$ cat src/rtl/nibble_cmp_seq.sv
// Compares wide unsigned operands through one external 4-bit comparator, MSB nibble first, stopping at the first difference.
// Latency k+1 cycles (k = nibbles examined); start is ignored while busy, results hold until the next completion.
module nibble_cmp_seq #(
  parameter int NIBBLES = 4
) (
  input  logic                   clk,
  input  logic                   rst_n,
  input  logic                   start,
  input  logic [4*NIBBLES-1:0]   a_in,
  input  logic [4*NIBBLES-1:0]   b_in,
  output logic                   busy,
  output logic                   done,
  output logic                   gt,
  output logic                   lt,
  output logic                   eq,
  output logic [3:0]             cmp_a,
  output logic [3:0]             cmp_b,
  input  logic                   cmp_g,
  input  logic                   cmp_l,
  input  logic                   cmp_e
);

  localparam int W  = 4 * NIBBLES;
  localparam int IW = (NIBBLES > 1) ? $clog2(NIBBLES) : 1;
  localparam logic [IW-1:0] LAST_IDX = IW'(NIBBLES - 1);

  typedef enum logic [1:0] {
    S_IDLE = 2'd0,
    S_RUN  = 2'd1,
    S_DONE = 2'd2
  } state_t;

  state_t          state;
  state_t          state_nxt;
  logic [IW-1:0]   idx;
  logic [W-1:0]    a_reg;
  logic [W-1:0]    b_reg;
  logic [W-1:0]    a_sh;
  logic [W-1:0]    b_sh;

  always_ff @(posedge clk) begin
    if (!rst_n) begin
      state <= S_IDLE;
      idx   <= '0;
      a_reg <= '0;
      b_reg <= '0;
      gt    <= 1'b0;
      lt    <= 1'b0;
      eq    <= 1'b0;
    end else begin
      state <= state_nxt;
      case (state)
        S_IDLE, S_DONE: begin
          if (start) begin
            a_reg <= a_in;
            b_reg <= b_in;
            idx   <= LAST_IDX;
          end
        end
        S_RUN: begin
          // equality wins over g/l; inconsistent comparator outputs are not policed
          if (cmp_e) begin
            if (idx != '0) begin
              idx <= idx - IW'(1);
            end else begin
              gt <= 1'b0;
              lt <= 1'b0;
              eq <= 1'b1;
            end
          end else begin
            gt <= cmp_g;
            lt <= cmp_l;
            eq <= 1'b0;
          end
        end
        default: ;
      endcase
    end
  end

  always_comb begin
    state_nxt = state;
    case (state)
      S_IDLE:  state_nxt = start ? S_RUN : S_IDLE;
      S_RUN:   state_nxt = (cmp_e && idx != '0) ? S_RUN : S_DONE;
      S_DONE:  state_nxt = start ? S_RUN : S_IDLE;
      default: state_nxt = S_IDLE;
    endcase
  end

  always_comb begin
    busy  = 1'b0;
    done  = 1'b0;
    cmp_a = 4'd0;
    cmp_b = 4'd0;
    a_sh  = a_reg >> {idx, 2'b00};
    b_sh  = b_reg >> {idx, 2'b00};
    case (state)
      S_RUN: begin
        busy  = 1'b1;
        cmp_a = a_sh[3:0];
        cmp_b = b_sh[3:0];
      end
      S_DONE:  done = 1'b1;
      default: ;
    endcase
  end

endmodule

$ cat config.mk
export PLATFORM = asap7
export DESIGN_NAME = nibble_cmp_seq
export DESIGN_NICKNAME = d
export VERILOG_FILES = /design/src/rtl/nibble_cmp_seq.sv
export SDC_FILE = /design/constraint.sdc
export NUM_CORES = 1
export LEC_CHECK = 0
export BUFFER_PORTS_ARGS = -buffer_cell BUFx4_ASAP7_75t_R
export CAP_MARGIN = 20
export CORE_MARGIN = 1.5
export CORE_UTILIZATION = 36
export CORNER = TC
export DETAILED_ROUTE_END_ITERATION = 7
export PLACE_DENSITY = 0.6
export SKIP_CTS_REPAIR_TIMING = 1
export SLEW_MARGIN = 20
export SYNTH_ARGS = -nofsm -noshare
export SYNTH_HDL_FRONTEND = slang
export SYNTH_SLANG_ARGS = --single-unit
$ cat constraint.sdc
# times in ps, capacitances in fF
create_clock -name clk -period 550 [get_ports clk]
set_clock_uncertainty 5 [all_clocks]
set_input_delay 27.5 -clock clk [delete_from_list [all_inputs] [get_ports clk]]
set_output_delay 27.5 -clock clk [all_outputs]
set_load 5 [all_outputs]
==> metrics.txt, run 1 <==
Critical Path AT=346 ps; Ant. Diodes=0; Yosys reg bits=39; Die Wd=11.8 um; grt ovf=0; period utilization=68.7%; worst hold path class=in -> reg; sequential area share after synthesis=40.5%; Worst-Margin Slew=207 ps; Die H=11.8 um; P_leak=0.0310 uW; DRC=0; Adder-Cell Fraction of Synth Area=0%; Starting Density=36.9%; Worst-path clk slew=36 ps; post-synthesis xor/xnor area fraction=0%; DR iter-0 viols=37; most common cell after layout, fill and taps aside=BUFx4; via/cell ratio=6.04; R2R Setup Slk=243 ps; RSZ-0062 raised after global routing=false; vias in the first global route=1840; Routed WL per cell=1.69 um; final critical-path required period=378 ps; CTS Root Cell=BUFx2; Synth warnings=1; htree depth=2; TritonRoute pass-1 iters=3; core area=76.0 sq um; CTS tree=done; Worst setup EP type=output port; library cells used by synthesis=19; DR vias=2006; Final GP Congestion=0.507; synthesized area per cell=0.133 sq um; PwrDens=5430 nW/um^2; nets=305; relative slew slack=35.4%; Layout area overhead=25.0%; full die area=140 sq um; Max Fanout on Critical Path=19; largest net degree at the start of global routing=51; clock insertion delay at the later pin of the skew report=54 ps; Routed Antenna Nets=0; net count after synthesis=249; GRT Util Overall=4.99%; Final Hold Fails=0; critical path class=reg -> out; status=completed; Detail Route M4 WL=45 um; Fin Setup TNS=0 ps; DRT Wirelength=562 um; CTS sink cnt=39; M3 wire len=236 um; most frequent cells in the layout=BUFx4 (50), OA211x2 (49), DFFHQNx1 (39), NAND2x1 (35), INVx1 (23); pre-CTS setup slack=239 ps; worst path required time=518 ps; Pins Over Slew Limit=0; simple-gate share of the synthesized area=20.2%; final setup margin=172 ps; layout cell share with drive strength beyond 1=60.1%; Final setup viols=0; first-pass GRT wire length=878 um; Worst VDD drop=1.17 mV; Max Root-Sink Buffers=2; clock buffer count from CTS=5; non-filler cells, final=332; DP HPWL=390 um; M2 WL=245 um; largest family of logic cells by synthesized area=compound AO/OA/AOI/OAI gates; Placed Cells incl. Taps=308; Site Rows=32; Compound-Gate Fraction of Synth Area=28.7%; synthesized area=28.1 sq um; Fmax=2.65 GHz; port buffer count=50; Max-Cap Viols=0; final core utilization=46.1%; Critical Path Start Type=flip-flop; I/O pins=51; synthesized netlist cell count=211
-- critical path: stages, from the launching register on --
cell,delay (ps)
DFFHQNx1,122
BUFx3,60
NAND2x1,13
OA211x2,36
OA21x2,24
BUFx4,30
-- metal layers --
metal,GRT usage [%],share of wire (%),vias to the layer above
M5,2.44,6.0,0
M6,0,0,0
M4,2.40,8.0,32
M3,8.23,42,90
M2,11.7,44,1046
M1,-,-,838
M7,0,0,-
-- cells in the mapped netlist, drive strengths merged --
library cell / instances / area, sq um
OA21: 13 / 1.33
AND3: 3 / 0.262
OR3: 1 / 0.0875
BUF: 18 / 1.88
INV: 24 / 1.09
OA211: 49 / 5.72
AND5: 1 / 0.117
DFFHQN: 39 / 11.4
OA31: 4 / 0.875
AND4: 4 / 0.408
NAND2: 36 / 3.21
AOI22: 1 / 0.146
AND2: 3 / 0.262
OR2: 15 / 1.31
-- power by group --
group          switching, uW  internal (uW)  leakage, uW  total, uW
logic                   20.1           28.0       0.0215       48.2
clock network           27.1           17.6     0.000682       44.7
registers               6.31           91.3      0.00883       97.6
total                   53.5            137       0.0310        190
-- worst paths after layout --
path / start / end / cells past startpoint
setup / recovery: idx[1] / cmp_b[1] / 5
hold / removal: a_in[5] / a_reg[5] / 2
setup reg to reg: state[0] / b_reg[8] / 3
hold reg to reg: eq / eq / 2
-- through the flow --
step                hold slack [ps]  instance area [sq um]  total power, uW
floorplan                      33.1                   28.1              138
CTS                           -3.67                   33.9              190
global placement               61.3                   33.2              148
global route                  0.204                   35.1              197
detailed placement             62.2                   33.2              148
finish                         4.09                   35.1              190
-- final cells by class --
class | instances | area (sq um)
clock buffer | 8 | 0.671
fill | 400 | 41.0
inverter | 24 | 1.09
multi-input combinational | 130 | 13.7
sequential | 39 | 11.4
tap | 64 | 1.87
timing repair buffer | 67 | 6.36
-- cell families (layout without fill, tap and decap cells) --
group | count (synthesis) | after routing
AO/OA/AOI/OAI | 67 | 67
AND/OR/NAND/NOR | 63 | 63
buffers and inverters | 42 | 99
flip-flops | 39 | 39
Power figures use the tool's default switching activity.
==> inputs of run 2 (changes only) <==
--- a/config.mk
+++ b/config.mk
@@ -11,7 +11,7 @@
 export CORE_UTILIZATION = 36
 export CORNER = TC
 export DETAILED_ROUTE_END_ITERATION = 7
-export PLACE_DENSITY = 0.6
+export PLACE_DENSITY = 0.63
 export SKIP_CTS_REPAIR_TIMING = 1
 export SLEW_MARGIN = 20
 export SYNTH_ARGS = -nofsm -noshare
==> constraint.sdc (replaced) <==
# times in ps, capacitances in fF
create_clock -name clk -period 320 [get_ports clk]
set_clock_uncertainty 5 [all_clocks]
set_input_delay 16 -clock clk [delete_from_list [all_inputs] [get_ports clk]]
set_output_delay 16 -clock clk [all_outputs]
set_load 5 [all_outputs]
==> run 2 against run 1 <==
Effect of this change:
- count of clock-buffer cells in the layout stayed put
- sequential power is 68% higher
- first-iteration DRC count is 110% higher
- global-route usage hardly changed
- sequential cell count stayed put
- cell count is 3.0% higher
- cell area is 2.6% higher
- clock power is 82% higher
- routed wire length is 2.5% higher
- power is 76% higher
- largest power group unchanged
- critical endpoint is now cmp_b[3]
- combinational power is 86% higher
- register-to-register slack worse by 140 ps
==> metrics.txt, run 2 (synthesis results as in run 1) <==
Fmax=3.46 GHz; combinational power share=26.8% (+1.5 points); first-pass GRT wire length=885 um (+0.80%); GRT Util Overall=5.04% (+0.045 points); htree depth=2 (unchanged); via/cell ratio=6.13 (+1.4%); Max Root-Sink Buffers=2 (unchanged); DRT Wirelength=576 um (+2.5%); layout cell share with drive strength beyond 1=61.5% (+1.4 points); Worst setup EP type=output port; CTS Root Cell=BUFx2; vias in the first global route=1873 (+1.8%); Final Hold Fails=0 (unchanged); CP max stage cell=DFFHQNx1; DR vias=2095 (+4.4%); Layout area overhead=28.2%; sw frac=27.8% (-0.35 points); Clock power frac=24.3% (+0.8 points); Worst-Margin Slew=65.7 ps (-141 ps); Max Fanout on Critical Path=21 (+2); largest net degree at the start of global routing=40 (-22%); clock insertion delay at the later pin of the skew report=54 ps (about the same); full die area=140 sq um (unchanged); critical path class=reg -> out; Routed Antenna Nets=0 (unchanged); relative slew slack=79.5% (+44 points); DRC=0 (unchanged); TritonRoute pass-1 iters=3 (unchanged); core area=76.0 sq um (unchanged); period utilization=90.3%; Max-Cap Viols=0 (unchanged); I/O pins=51 (unchanged); grt ovf=0 (unchanged); most common cell after layout, fill and taps aside=BUFx4; PwrDens=9310 nW/um^2 (+71%); port buffer count=50 (unchanged); Starting Density=36.9% (unchanged); Worst-path clk slew=38 ps (+2 ps); final core utilization=47.3% (+1.2 points); Site Rows=32 (unchanged); Fin Setup TNS=0 ps (unchanged); Pins Over Slew Limit=0 (unchanged); part of the power in registers=48.8% (-2.4 points); Critical Path AT=268 ps (-78 ps); Final GP Congestion=0.505 (-0.32%); Net Switching=92.9 uW (+74%); worst path required time=299 ps (-218 ps); Ant. Diodes=0 (unchanged); Final setup viols=0 (unchanged); Routed WL per cell=1.68 um (-0.51%); CTS tree=done; RSZ-0062 raised after global routing=false; CP Cell Sequence=BUFx3, NAND2x1, OA211x2, OA21x2, BUFx4; CTS sink cnt=39 (unchanged); nets=315 (+3.3%); DR iter-0 viols=77 (+110%); Worst VDD drop=1.75 mV (+50%); DP HPWL=397 um (+1.8%); clock buffer count from CTS=5 (unchanged); most frequent cells in the layout=BUFx4 (50), OA211x2 (49), DFFHQNx1 (39), NAND2x1 (35), BUFx2 (28); worst hold path class=in -> reg; status=completed; P_leak=0.0321 uW (+3.7%); final critical-path required period=289 ps; Critical Path Start Type=flip-flop; internal power=242 uW (+77%); slowest stage delay, CP=61 ps (-61 ps); Die H=11.8 um (unchanged); Die Wd=11.8 um (unchanged)
-- run 2: cell types whose count changed in the layout (fill, tap and decap cells not counted), sizes merged --
cell,delta
BUF,+10
-- run 2: routing by layer --
| metal | GRT usage (%) | routed length, um |
|---|---|---|
| M7 | 0 | 0 |
| M6 | 0 | 0 |
| M5 | 2.32 | 38 |
| M4 | 2.52 | 47 |
| M3 | 8.52 | 248 |
| M2 | 11.6 | 242 |
-- run 2: critical path: cells and delay by family (launching register included) --
kind            cells  cell delay [ps]
simple gates        1               13
buf+inv             2               72
compound gates      2               61
flops               1               61
-- run 2: cell type report --
class	count	area, sq um
Fill cell	415	40.1
Multi-Input combinational cell	130	13.7
Sequential cell	39	11.4
Timing Repair Buffer	77	7.22
Tap cell	64	1.87
Inverter	24	1.09
Clock buffer	8	0.714
-- run 2: final timing paths --
check / from / end / slack [ps] / cells after the start
setup reg to reg: state[0] / a_reg[14] / 99 / 4
hold reg to reg: eq / eq / 70 / 2
setup / recovery: idx[1] / cmp_b[3] / 31 / 5
hold / removal: rst_n / state[1] / 5 / 2
-- run 2: power groups by stage --
stage	clock network, uW	registers [uW]	logic (uW)
global placement	0	170	85.5
detailed placement	0	170	85.6
finish	81.5	164	89.8
global route	87.5	164	94.4
floorplan	0	169	68.5
CTS	83.2	164	86.0
-- run 2: metrics by stage --
stage / power [uW] / instance area [sq um] / worst slack (ps) / instances / hold WS (ps)
2_1_floorplan: 237 / 28.1 / 122 / 211 / 21.6
3_3_place_gp: 255 / 33.7 / 98.5 / 313 / 49.8
3_5_place_dp: 255 / 33.7 / 97.6 / 313 / 50.5
4_1_cts: 333 / 34.5 / 31.1 / 321 / -15.5
5_1_grt: 346 / 36.0 / 19.3 / 342 / 1.64
6_report: 335 / 36.0 / 31.1 / 342 / 4.77
==> inputs of run 3 (changes only) <==
--- a/config.mk
+++ b/config.mk
@@ -10,6 +10,7 @@
 export CORE_MARGIN = 1.5
 export CORE_UTILIZATION = 36
 export CORNER = TC
+export CTS_BUF_LIST = BUFx8_ASAP7_75t_R
 export DETAILED_ROUTE_END_ITERATION = 7
 export PLACE_DENSITY = 0.63
 export SKIP_CTS_REPAIR_TIMING = 1
==> run 3 against run 2 <==
Effect of this change:
- cell count fell by 5.8%
- largest cell class unchanged
- largest power group unchanged
- clock power is 26% higher
- first-iteration DRC count decreased by 18%
- die area unchanged
- via count shrank 4.3%
- fmax grew 4.9%
- combinational power is 4.6% lower
==> metrics.txt, run 3 (synthesis results as in run 1) <==
Die H=11.8 um (unchanged); RSZ-0062 raised after global routing=false; nets=295 (-6.3%); DP HPWL=397 um (unchanged); R2R cell count=4 (unchanged); storage element area=11.4 sq um (unchanged); clock insertion delay at the later pin of the skew report=47 ps (-7 ps); M3 wire len=237 um (-4.4%); status=completed; P_leak=0.0313 uW (-2.7%); Final setup viols=0 (unchanged); PwrDens=10200 nW/um^2 (+9.3%); Worst-path clk slew=16 ps (-22 ps); DRC=0 (unchanged); Site Rows=32 (unchanged); most frequent cells in the layout=BUFx4 (50), OA211x2 (49), DFFHQNx1 (39), NAND2x1 (35), INVx1 (25); Critical Path Start Type=flip-flop; Die Wd=11.8 um (unchanged); worst path required time=299 ps (about the same); CTS sink cnt=39 (unchanged); hold slack=2.35 ps (-2.43 ps); Starting Density=36.9% (unchanged); Worst Hold Path EP=b_reg[0]; Ant. Diodes=0 (unchanged); Fmax=3.63 GHz (+4.9%); Hold Path Stages=2 (unchanged); HP Start=b_in[0]; final critical-path required period=276 ps (-13.4 ps); vias in the first global route=1881 (+0.43%); Layout area overhead=24.1%; Max Root-Sink Buffers=2 (unchanged); Final GP Congestion=0.505 (unchanged); grt ovf=0 (unchanged); CTS Root Cell=BUFx8; Routed Antenna Nets=0 (unchanged); Reg2Reg Launch Point=state[0]; final setup margin=44.5 ps (+13.4 ps); non-filler cells, final=322 (-5.8%); pre-CTS setup slack=97.6 ps (unchanged); Critical Path AT=255 ps (-13 ps); DR vias=2004 (-4.3%); I/O pins=51 (unchanged); worst hold path class=in -> reg; FILL cells=413 (-0.48%); relative slew slack=79.0% (-0.41 points); Placed Cells incl. Taps=313 (unchanged); clock buffer count from CTS=5 (unchanged); R2R Setup Slk=108 ps (+9 ps); DR iter-0 viols=63 (-18%); Worst VDD drop=2.90 mV (+66%); DRT Wirelength=562 um (-2.4%); TritonRoute pass-1 iters=4 (+1); most common cell after layout, fill and taps aside=BUFx4; final std cell area, no fill=34.8 sq um (-3.2%); CTS tree=done; M2 WL=235 um (-2.9%); Fin Setup TNS=0 ps (unchanged); full die area=140 sq um (unchanged); layout cell share with drive strength beyond 1=57.8% (-3.8 points); core area=76.0 sq um (unchanged); Max Fanout on Critical Path=21 (unchanged); Placed Area=33.7 sq um (unchanged); Pins Over Slew Limit=0 (unchanged); critical path class=reg -> out; first-pass GRT wire length=891 um (+0.68%); Detail Route M4 WL=48 um (+2.1%); Max-Cap Viols=0 (unchanged); largest net degree at the start of global routing=40 (unchanged); port buffer count=50 (unchanged); htree depth=2 (unchanged); via/cell ratio=6.22 (+1.6%); GRT Util Overall=5.05% (+0.010 points); Worst setup EP type=output port; period utilization=86.1% (-4.2 points); Worst-Margin Slew=67.0 ps (+1.31 ps); FF-to-FF End=a_reg[14]; Routed WL per cell=1.75 um (+3.6%); Multi-input gate area=13.7 sq um (unchanged); Final Hold Fails=0 (unchanged)
## run 3: cell type report
class	count	share of cell area, %
clock buffer	5	2.51
timing repair buffer	57	16.5
sequential	39	32.6
multi-input combinational	130	39.4
clock inverter	3	0.419
inverter	24	3.14
tap	64	5.36
## run 3: metrics by stage
step	power, uW	util (%)
floorplan	237	-
detailed placement	255	44.4
finish	354	45.8
global placement	255	44.4
CTS	357	45.7
global route	366	45.8
## run 3: report_power, final
| group | internal [uW] | switching [uW] |
|---|---|---|
| clock | 55.1 | 48.3 |
| combinational | 46.9 | 38.7 |
| sequential | 159 | 6.70 |
| total | 261 | 93.7 |
## run 3: how the worst max path moves through the flow
| stage | start | to | slack (ps) |
|---|---|---|---|
| finish | idx[1] | cmp_b[0] | 44 |
| global route | idx[1] | cmp_a[3] | 36 |
| CTS | idx[1] | cmp_b[0] | 44 |
| detailed placement | idx[1] | cmp_b[0] | 98 |
| global placement | idx[1] | cmp_b[0] | 99 |
| floorplan | idx[1] | cmp_a[0] | 122 |
## run 3: layer usage
| layer | track usage, % | part of all wire, % |
|---|---|---|
| M5 | 2.77 | 7.1 |
| M3 | 8.71 | 42 |
| M4 | 2.08 | 8.5 |
| M7 | 0 | 0 |
| M2 | 11.4 | 42 |
| M6 | 0 | 0 |
## run 3: worst max-delay path, cell delays in order, from the launching register on
cell and delay, ps:
DFFHQNx1 55, BUFx3 42, NAND2x1 13, OA211x2 37
OA21x2 25, BUFx4 30
